$ cat config.mk
export PLATFORM = ihp-sg13g2
export DESIGN_NAME = dly_value_mux
export DESIGN_NICKNAME = d
export VERILOG_FILES = /design/src/rtl/dly_pkg.sv /design/src/rtl/dly_sel_comb.sv /design/src/rtl/dly_value_mux.sv
export SDC_FILE = /design/constraint.sdc
export NUM_CORES = 1
export LEC_CHECK = 0
export BUFFER_PORTS_ARGS = -buffer_cell sg13g2_buf_1
export CORE_UTILIZATION = 41
export DETAILED_ROUTE_END_ITERATION = 12
export GPL_ROUTABILITY_DRIVEN = 1
export GPL_TIMING_DRIVEN = 0
export PLACE_DENSITY = 0.87
export SETUP_SLACK_MARGIN = 0.4
export SYNTH_ARGS = -nofsm -noshare
export SYNTH_HDL_FRONTEND = slang
export SYNTH_SLANG_ARGS = --single-unit
$ cat constraint.sdc
create_clock -name CLK -period 1.3 [get_ports CLK]
set_clock_uncertainty 0.2 [all_clocks]
set_input_delay 0.065 -clock CLK [delete_from_list [all_inputs] [get_ports CLK]]
set_output_delay 0.065 -clock CLK [all_outputs]
set_load 0.005 [all_outputs]
$ cat src/rtl/dly_pkg.sv
// Shared sizing defaults and helpers for the delay-tap value select path.
package dly_pkg;

    localparam int unsigned NUM_DLY_DEF = 20;
    localparam int unsigned DLY_W_DEF   = 6;
    localparam int unsigned ADDR_W_DEF  = 5;
    localparam int unsigned MAX_DLY     = 32;

    // Extract lane i from a bank sized with the default geometry.
    function automatic logic [DLY_W_DEF-1:0] get_entry(
        input logic [NUM_DLY_DEF*DLY_W_DEF-1:0] bank,
        input int unsigned                       idx
    );
        logic [DLY_W_DEF-1:0] entry;
        entry = '0;
        if (idx < NUM_DLY_DEF) begin
            entry = bank[idx*DLY_W_DEF +: DLY_W_DEF];
        end
        return entry;
    endfunction

endpackage

$ cat src/rtl/dly_sel_comb.sv
// Range-checked combinational select of one lane from the packed tap bank.
module dly_sel_comb
    import dly_pkg::*;
#(
    parameter int unsigned NUM_DLY = NUM_DLY_DEF,
    parameter int unsigned DLY_W   = DLY_W_DEF,
    parameter int unsigned ADDR_W  = ADDR_W_DEF
) (
    input  logic [NUM_DLY*DLY_W-1:0] bank,
    input  logic [ADDR_W-1:0]        addr,
    output logic [DLY_W-1:0]         sel_c
);

    localparam int unsigned IDX_W = (NUM_DLY > 1) ? $clog2(NUM_DLY) : 1;
    localparam int unsigned CMP_W = ADDR_W + 1;

    logic [DLY_W-1:0] entries [NUM_DLY];
    logic [IDX_W-1:0] idx;
    logic             in_range;

    for (genvar i = 0; i < NUM_DLY; i++) begin : g_unpack
        assign entries[i] = bank[i*DLY_W +: DLY_W];
    end

    assign idx      = IDX_W'(addr);
    assign in_range = ({1'b0, addr} < CMP_W'(NUM_DLY));

    // An unknown address makes in_range unknown, which falls to the zero branch.
    always_comb begin
        sel_c = '0;
        if (in_range) begin
            sel_c = entries[idx];
        end
    end

endmodule

$ cat src/rtl/dly_value_mux.sv
// Registered readback of one per-lane delay-tap value; unpopulated lanes read as zero.
module dly_value_mux
    import dly_pkg::*;
#(
    parameter int unsigned NUM_DLY = NUM_DLY_DEF,
    parameter int unsigned DLY_W   = DLY_W_DEF,
    parameter int unsigned ADDR_W  = ADDR_W_DEF
) (
    input  logic                     CLK,
    input  logic                     RST,
    input  logic [NUM_DLY*DLY_W-1:0] DLY_TAP_VAL_ARRAY,
    input  logic [ADDR_W-1:0]        DLY_ADDR,
    output logic [DLY_W-1:0]         DLY_TAP_VALUE
);

    if ((NUM_DLY < 1) || (NUM_DLY > MAX_DLY) ||
        ((64'd1 << ADDR_W) < 64'(NUM_DLY))) begin : g_param_chk
        $fatal(1, "dly_value_mux: NUM_DLY must be 1..32 and fit in 2**ADDR_W");
    end

    logic [DLY_W-1:0] sel_c;

    dly_sel_comb #(
        .NUM_DLY (NUM_DLY),
        .DLY_W   (DLY_W),
        .ADDR_W  (ADDR_W)
    ) u_sel (
        .bank    (DLY_TAP_VAL_ARRAY),
        .addr    (DLY_ADDR),
        .sel_c   (sel_c)
    );

    // Single output stage; reset discards any pending selection.
    always_ff @(posedge CLK) begin
        if (RST) begin
            DLY_TAP_VALUE <= '0;
        end else begin
            DLY_TAP_VALUE <= sel_c;
        end
    end

endmodule

# --- After elaboration in Yosys (flattened, before gate mapping) ---
# Cells that the tools add are included.
word_totals:
  in_bits: 127
  output_inout_bits: 6
  romBits: 0
  latch_bits: 0
  mem_count: 0
  elab_cells: 9
  ff_bits: 6
  mem_bits_rw: 0
classes:
  shift: 0
  bitwise: 2
  order_cmp: 2
  reduce_logical: 1
  n_mux: 3
  n_mul: 0
  add_sub_neg: 0
  div_mod_pow: 0
  eq_ne: 0
op_table:
  columns: ["op", "count"]
  rows:
  - ["6-bit binary-select mux with 5-bit select", 1]
  - ["6-bit 2-to-1 mux", 2]
  - ["6-bit greater-or-equal comparator (second input constant)", 1]
  - ["5-bit NOT with 6-bit output", 1]
  - ["5-bit < comparator (second input constant)", 1]
  - ["2-bit OR reduction", 1]
  - ["1-bit NOT", 1]

# --- Logic depth before layout (Yosys ltp) ---
# Gate-level depths: netlist of run 1.
depth:
  ltp_word: 4
  mapped_depth: 6
  mapped_depth_nobuf: 4

# --- Hierarchy ---
# Synthesis of run 1 repeated with hierarchy kept, for this count alone.
unflattened:
  hier_cells: 140
  hier_area_um2: 2467.6
modules_own_cells:
  columns: ["mod", "seq_area_each_um2", "area_per_inst_um2", "cells_each", "instances"]
  rows:
  - ["dly_sel_comb", 0.0, 2112.0, 127, 1]
  - ["dly_value_mux", 293.9, 355.6, 13, 1]

# --- Worst setup path after synthesis of run 1 ---
# Ideal clock, no wire load.
synth_path:
  path_kind: "input port to flip-flop"
  start: "input DLY_ADDR[1]"
  end: "register DLY_TAP_VALUE[1]"
  t_arrival_ps: 676
  setup_time_ps: 138
  setup_slack_ps: 286
  n_path_buf: 2
  cell_stages: 6
  cell_sequence: "buf_16 > buf_16 > mux2_1 > mux4_1 > nand3_1 > a221oi_1"
synth_via:
  elab_chain_len: 4
  word_cells_on_any_way: 7
  classes_between: "1 x order compare; 3 x mux; 2 x bitwise; 1 x reduce/logical"
synth_lines:
  columns: ["element", "line", "text"]
  rows:
  - ["start: declaration", "dly_value_mux.sv:12", "input logic [ADDR_W-1:0] DLY_ADDR,"]
  - ["5-bit NOT with 6-bit output (implied by the code)", "dly_sel_comb.sv:32", "sel_c = entries[idx];"]
  - ["6-bit binary-select mux with 5-bit select", "dly_sel_comb.sv:32", null]
  - ["6-bit 2-to-1 mux (implied by the code) (2 in a row)", "dly_sel_comb.sv:32", null]
  - ["end signal: assignment", "dly_value_mux.sv:38", "DLY_TAP_VALUE <= sel_c;"]
  - ["end: declaration", "dly_value_mux.sv:13", "output logic [DLY_W-1:0] DLY_TAP_VALUE"]
# Several ways; a longest one is shown, not always the timed one. The select of a mux whose other input is x is not followed.
# A chain may end at the register's enable or synchronous reset.

# --- Worst setup path after layout of run 1 ---
# Ends and elaborated chain as after synthesis.

==> qor.csv, run 1 <==
stage,metric,value,unit
routing,vias,1433,
routing,route.layer.metal2.wl,4690,um
placed_design,finalWeightedCongestion,0.609,
synth,synth_seq_cells,6,
layout,top_regs,DLY_TAP_VALUE: 6 flops,
sta,max_slew_margin,90.8,%
layout,num-fill-cells,257,
placed_design,placed_cells_incl_taps,243,
placed_design,numPortBuffers,129,
run,cap_viol_max_count,0,
global_route,first_global_vias,1573,
cts,cts_made_buffers,3,
routing,via_per_inst,5.69,
setup_path,worstPathRequired,1120,ps
run_status,outcome,completed,
global_route,grt_first_pass_wirelength,11400,um
layout,final_net_count,381,
sta,fin_crit_sh,75.5,%
power_and_ir_drop,power_per_cell_area,222,nW/um2
sta,drv_fanout,0,
setup_path,critical_path_start_end_classification,in2reg,
synth,synth_top_cell_area_share,40.3,%
layout,finalNonFillerCells,252,
synth,yosys.area.top_type,sg13g2_mux4_1,
worst_hold_path,type_of_the_most_critical_hold_path,in2reg,
sta,max_freq,1020,MHz
placed_design,post_dp_area,3300,um2
routing,drt-total-wl,7860,um
routing,metal4RoutedLength,158,um
floorplanning,core_region_area,5310,um2
cts,worst_setup_hold_path_clk_slew,30,ps
synth,ys_top_cells_by_count,"sg13g2_mux2_1, sg13g2_mux4_1",
sta,fin_crit,981,ps
cts,cts_max_path_buffers,2,
global_route,grt-ovfl-total,0,
routing,postRouteAntennaNets,0,
cts,clock_sinks,6,
layout,regMostFlops,DLY_TAP_VALUE,
cts,cts_tree,built,
floorplanning,num_tap_cells,0,
layout,antennaDiodeCount,0,
routing,wl_per_cell,31.2,um
synth,synth_top_cells_by_area,"sg13g2_mux4_1, sg13g2_mux2_1, sg13g2_dfrbpq_1",
synth,yosysWarnings,1,
setup_path,critPathLaunchType,primary input,
floorplanning,die-width,109,um
cts,cts_max_level,1,
routing,route.metal3.wl,3010,um
synth,ys_seq_area_share,13.0,%
power_and_ir_drop,power.ir.vdd_worst,1160,uV
floorplanning,die_height,109,um
sta,hold_viol_final,0,
sta,fin_tns_setup,0,ps
setup_path,crit_path_end_kind,flop,
global_route,number_of_antenna_violations_at_the_first_check_in_global_routing,0,
routing,drcViolationCount,0,
floorplanning,ioPinCount,133,
floorplanning,die-area,12000,um2
sta,grt_setup_unrepaired,yes,
power_and_ir_drop,leakagePower,138,nW
power_and_ir_drop,finalPower,0.798,mW
sta,hold_ws,2.45,ps
sta,finalMaxSlewViolations,0,
cts,cts.root.buffer_cell,sg13g2_buf_4,
global_route,grt_max_degree,9,
floorplanning,effective_utilization_at_floorplan,42.7,%
synth,avgSynthCellArea,22.2,um2
layout,area_taken_by_flip_flops_and_latches,294,um2
sta,max_slew.worst_pin.slew,230,ps
synth,syn_area,2270,um2
layout,largest_register_ffs,6,
synth,postSynthCellCount,102,
layout,finish.instance_area,3600,um2
layout,area_growth,58.8,%
routing,dr.pass1.iters,4,
routing,dr.first_iter.drc_count,130,
global_route,track_usage,8.68,%
layout,final_layout_size_suffix_gt1_share,9.52,%
synth,yosysUniqueCellTypes,20,
sta,setup-violations-final,0,
floorplanning,floorplan.rows,19,
setup_path,crit_arrival,800,ps
placed_design,hpwlAfterDp,7240,um
layout,multi_input_comb_area,1690,um2
synth,ys.flop_type,sg13g2_dfrbpq_1,
setup_path,crit_path_max_fanout,8,
[area by class of cell]
cell class              instances  share of cell area [%]
flip-flops and latches          6                    8.16
clock buffers                   3                    1.21
tie cells                       6                    1.21
plain buffers                   9                    7.46
inverters                       4                   0.705
multi-input cells              82                    47.1
repair buffers                142                    34.2
[cells by family (layout without fill, tap and decap cells)]
| family | Yosys count | count (layout) | share of synthesized area, % |
|---|---|---|---|
| buf+inv | 13 | 158 | 12.5 |
| other cells | 1 | 6 | 0.320 |
| simple gates | 18 | 18 | 7.36 |
| mux | 48 | 48 | 59.5 |
| flops | 6 | 6 | 13.0 |
| compound gates | 16 | 16 | 7.35 |
[layer usage]
metal	track usage, %	share of wire, %	up-vias
Metal1	-	-	749
Metal3	12.2	38	40
Metal5	0	0	-
Metal4	0	2.0	0
Metal2	24.2	60	644
[worst max-delay path, stage by stage]
cell and delay (ps):
sg13g2_buf_16 60, sg13g2_buf_16 70, sg13g2_buf_16 70, sg13g2_mux2_1 130, sg13g2_mux4_1 170, sg13g2_nand3_1 80, sg13g2_a221oi_1 150
[path summary, 6_finish.rpt]
path | cells after the start | from | end
min | 3 | DLY_ADDR[4] | DLY_TAP_VALUE[3]
max | 7 | DLY_ADDR[1] | DLY_TAP_VALUE[1]
[power by group]
| group | switching [mW] | internal (mW) |
|---|---|---|
| Combinational | 0.137 | 0.263 |
| Clock | 0.0426 | 0.0839 |
| Sequential | 0.00200 | 0.269 |
[repair_timing]
item	in CTS	in global routing
gates cloned	0	0
endpoints found under the setup margin	6	6
pin swaps	7	2
hold buffers	1	0
resized for setup	24	3
setup buffers	3	2
hold endpoints to repair	6	0
[layout by cell type, fill, tap and decap left out, types with 6 or more instances in the layout]
cell | Yosys | final
sg13g2_buf_1 | 0 | 134
sg13g2_nand3_1 | 6 | 6
sg13g2_tiehi | 1 | 6
sg13g2_or2_1 | 6 | 6
sg13g2_buf_8 | 4 | 7
sg13g2_mux2_1 | 24 | 24
sg13g2_a22oi_1 | 6 | 6
sg13g2_buf_16 | 3 | 7
sg13g2_mux4_1 | 24 | 24
sg13g2_dfrbpq_1 | 6 | 6
[per-stage QoR]
step                      utilization (%)  worst slack, ps
final                                67.8              319
after CTS                            67.3              325
after global routing                 67.8              255
after global placement               61.2              212
after floorplan                         -              289
after detailed placement             62.2             -344
Power figures use the tool's default switching activity.
==> inputs of run 2 (changes only) <==
- CORE_UTILIZATION: 41 -> 37
- PLACE_DENSITY: 0.87 -> 0.83
- clock period: 1.3 -> 0.8 ns (I/O delays scaled with it)
==> run 2 against run 1 <==
The run now ends with negative hold slack, negative setup slack unresolved. Combinational power increased by 65%. Clock-buffer cell count unchanged. Flip-flop and latch count unchanged. Non-clock buffer count decreased by 5. Critical path depth unchanged. First-iteration DRC count decreased by 23%. Clock power increased by 60%. Worst hold slack got worse by 150 ps. Global-route usage decreased by 0.40 points. Wire length increased by 0.41%.
==> qor.csv, run 2 (same netlist as run 1, synthesis figures left out) <==
stage,metric,value,unit
setup_path,critical_path_start_end_classification,in2reg,
power_and_ir_drop,power.ir.vdd_worst,2600,uV
global_route,track_usage,8.28,%
sta,setup-violations-final,6,
sta,max_slew.worst_pin.slew,254,ps
global_route,grt_first_pass_wirelength,11200,um
routing,postRouteAntennaNets,0,
sta,max_slew_margin,89.9,%
sta,max_freq,1040,MHz
sta,hold_ws,-143,ps
setup_path,critPathTopFamily,multiplexers,
placed_design,hpwlAfterDp,7170,um
floorplanning,core_region_area,5880,um2
layout,area_growth,59.1,%
floorplanning,die-width,113,um
sta,drv_fanout,0,
power_and_ir_drop,finalPower,1.30,mW
layout,antennaDiodeCount,0,
worst_hold_path,hold-path-cell-count,2,
cts,cts_max_level,1,
cts,cts_max_path_buffers,2,
sta,fin_crit,965,ps
setup_path,crit_path_max_fanout,8,
setup_path,crit_top_cell,sg13g2_buf_16,
sta,hold_viol_final,4,
setup_path,cpPeakStageDelay,170,ps
power_and_ir_drop,power_per_cell_area,361,nW/um2
layout,largest_register_ffs,6,
setup_path,worstPathRequired,610,ps
global_route,number_of_antenna_violations_at_the_first_check_in_global_routing,0,
global_route,first_global_vias,1544,
layout,top_regs,DLY_TAP_VALUE: 6 flops,
setup_path,crit_arrival,780,ps
setup_path,setup.worst_path.start,DLY_ADDR[1],
floorplanning,floorplan.rows,20,
routing,wl_per_cell,31.9,um
layout,final_layout_size_suffix_gt1_share,11.7,%
floorplanning,die-area,12800,um2
placed_design,finalWeightedCongestion,0.631,
worst_hold_path,type_of_the_most_critical_hold_path,in2reg,
setup_path,critPathLaunchType,primary input,
global_route,grt-ovfl-total,0,
routing,dr.first_iter.drc_count,100,
setup_path,cp_num_cells,7,
floorplanning,ioPinCount,133,
sta,finalMaxSlewViolations,0,
routing,via_per_inst,5.60,
setup_path,critical-path-slowest-cell,sg13g2_mux4_1,
placed_design,numPortBuffers,129,
routing,dr.pass1.iters,4,
cts,worst_setup_hold_path_clk_slew,30,ps
power_and_ir_drop,leakagePower,176,nW
floorplanning,effective_utilization_at_floorplan,38.6,%
layout,final_net_count,376,
layout,commonest_non_fill_non_tap_cells_in_the_layout,"sg13g2_buf_1, sg13g2_mux4_1, sg13g2_mux2_1, sg13g2_buf_16",
sta,fin_crit_sh,121,%
layout,regMostFlops,DLY_TAP_VALUE,
run,cap_viol_max_count,0,
cts,cts_tree,built,
cts,clock_sinks,6,
setup_path,crit_path_end_kind,flop,
run_status,outcome,"complete, but fails checks",
routing,drt-total-wl,7890,um
global_route,grt_max_degree,9,
floorplanning,num_tap_cells,0,
sta,grt_setup_unrepaired,yes,
worst_hold_path,hold_path_startpoint,RST,
cts,cts_made_buffers,3,
run_status,violations,"negative hold slack, negative setup slack",
floorplanning,die_height,113,um
setup_path,critical_path.n_buffers_inverters,3,
sta,fin_tns_setup,-800,ps
layout,layout_commonest_cell,sg13g2_buf_1,
routing,drcViolationCount,0,
routing,vias,1383,
sta,finalWorstSetupSlack,-165,ps
cts,cts.root.buffer_cell,sg13g2_buf_4,
setup_path,crit_chain,"buf_16, buf_16, buf_16, mux2_1, mux4_1, nand3_1, a221oi_1",
-- run 2: worst paths after layout --
path | endpoint | slack, ps
worst max-delay path | DLY_TAP_VALUE[1] | -170
worst min-delay path | DLY_TAP_VALUE[3] | -140
-- run 2: cell type report --
cell class                      instances  area (um2)
Fill cell                             300        2270
Multi-Input combinational cell         82        1690
Timing Repair Buffer                  137        1220
Sequential cell                         6         294
Buffer                                  9         290
Clock buffer                            3        43.5
Tie cell                                6        43.5
Inverter                                4        23.6
-- run 2: per-layer routing --
layer	part of all wire (%)	GRT usage (%)	vias to the layer above	wire length, um
Metal5	0.39	0	-	31
Metal4	1.9	0.0757	6	153
Metal3	47	13.7	31	3680
Metal2	51	20.1	604	4020
Metal1	-	-	742	-
-- run 2: what timing repair did --
item,4_1_cts,5_1_grt
hold endpoints to repair,6,2
pin swaps,4,5
setup endpoints to repair,12,12
gates resized for setup,28,6
setup buffers,0,1
-- run 2: report_power, final --
group | internal (mW) | switching [mW]
clock | 0.136 | 0.0661
combinational | 0.436 | 0.224
sequential | 0.438 | 0.00334
-- run 2: stage by stage --
step | std cells | worst slack, ps | hold slack, ps | instance area, um2 | util, %
after CTS | 246 | -165 | -146 | 3520 | 59.9
after global placement | 236 | -276 | 9.44 | 3250 | 55.3
after global routing | 247 | -194 | -133 | 3610 | 61.4
after detailed placement | 243 | -830 | 21.1 | 3300 | 56.1
final | 247 | -165 | -143 | 3610 | 61.4
after floorplan | 107 | -186 | -104 | 2310 | -
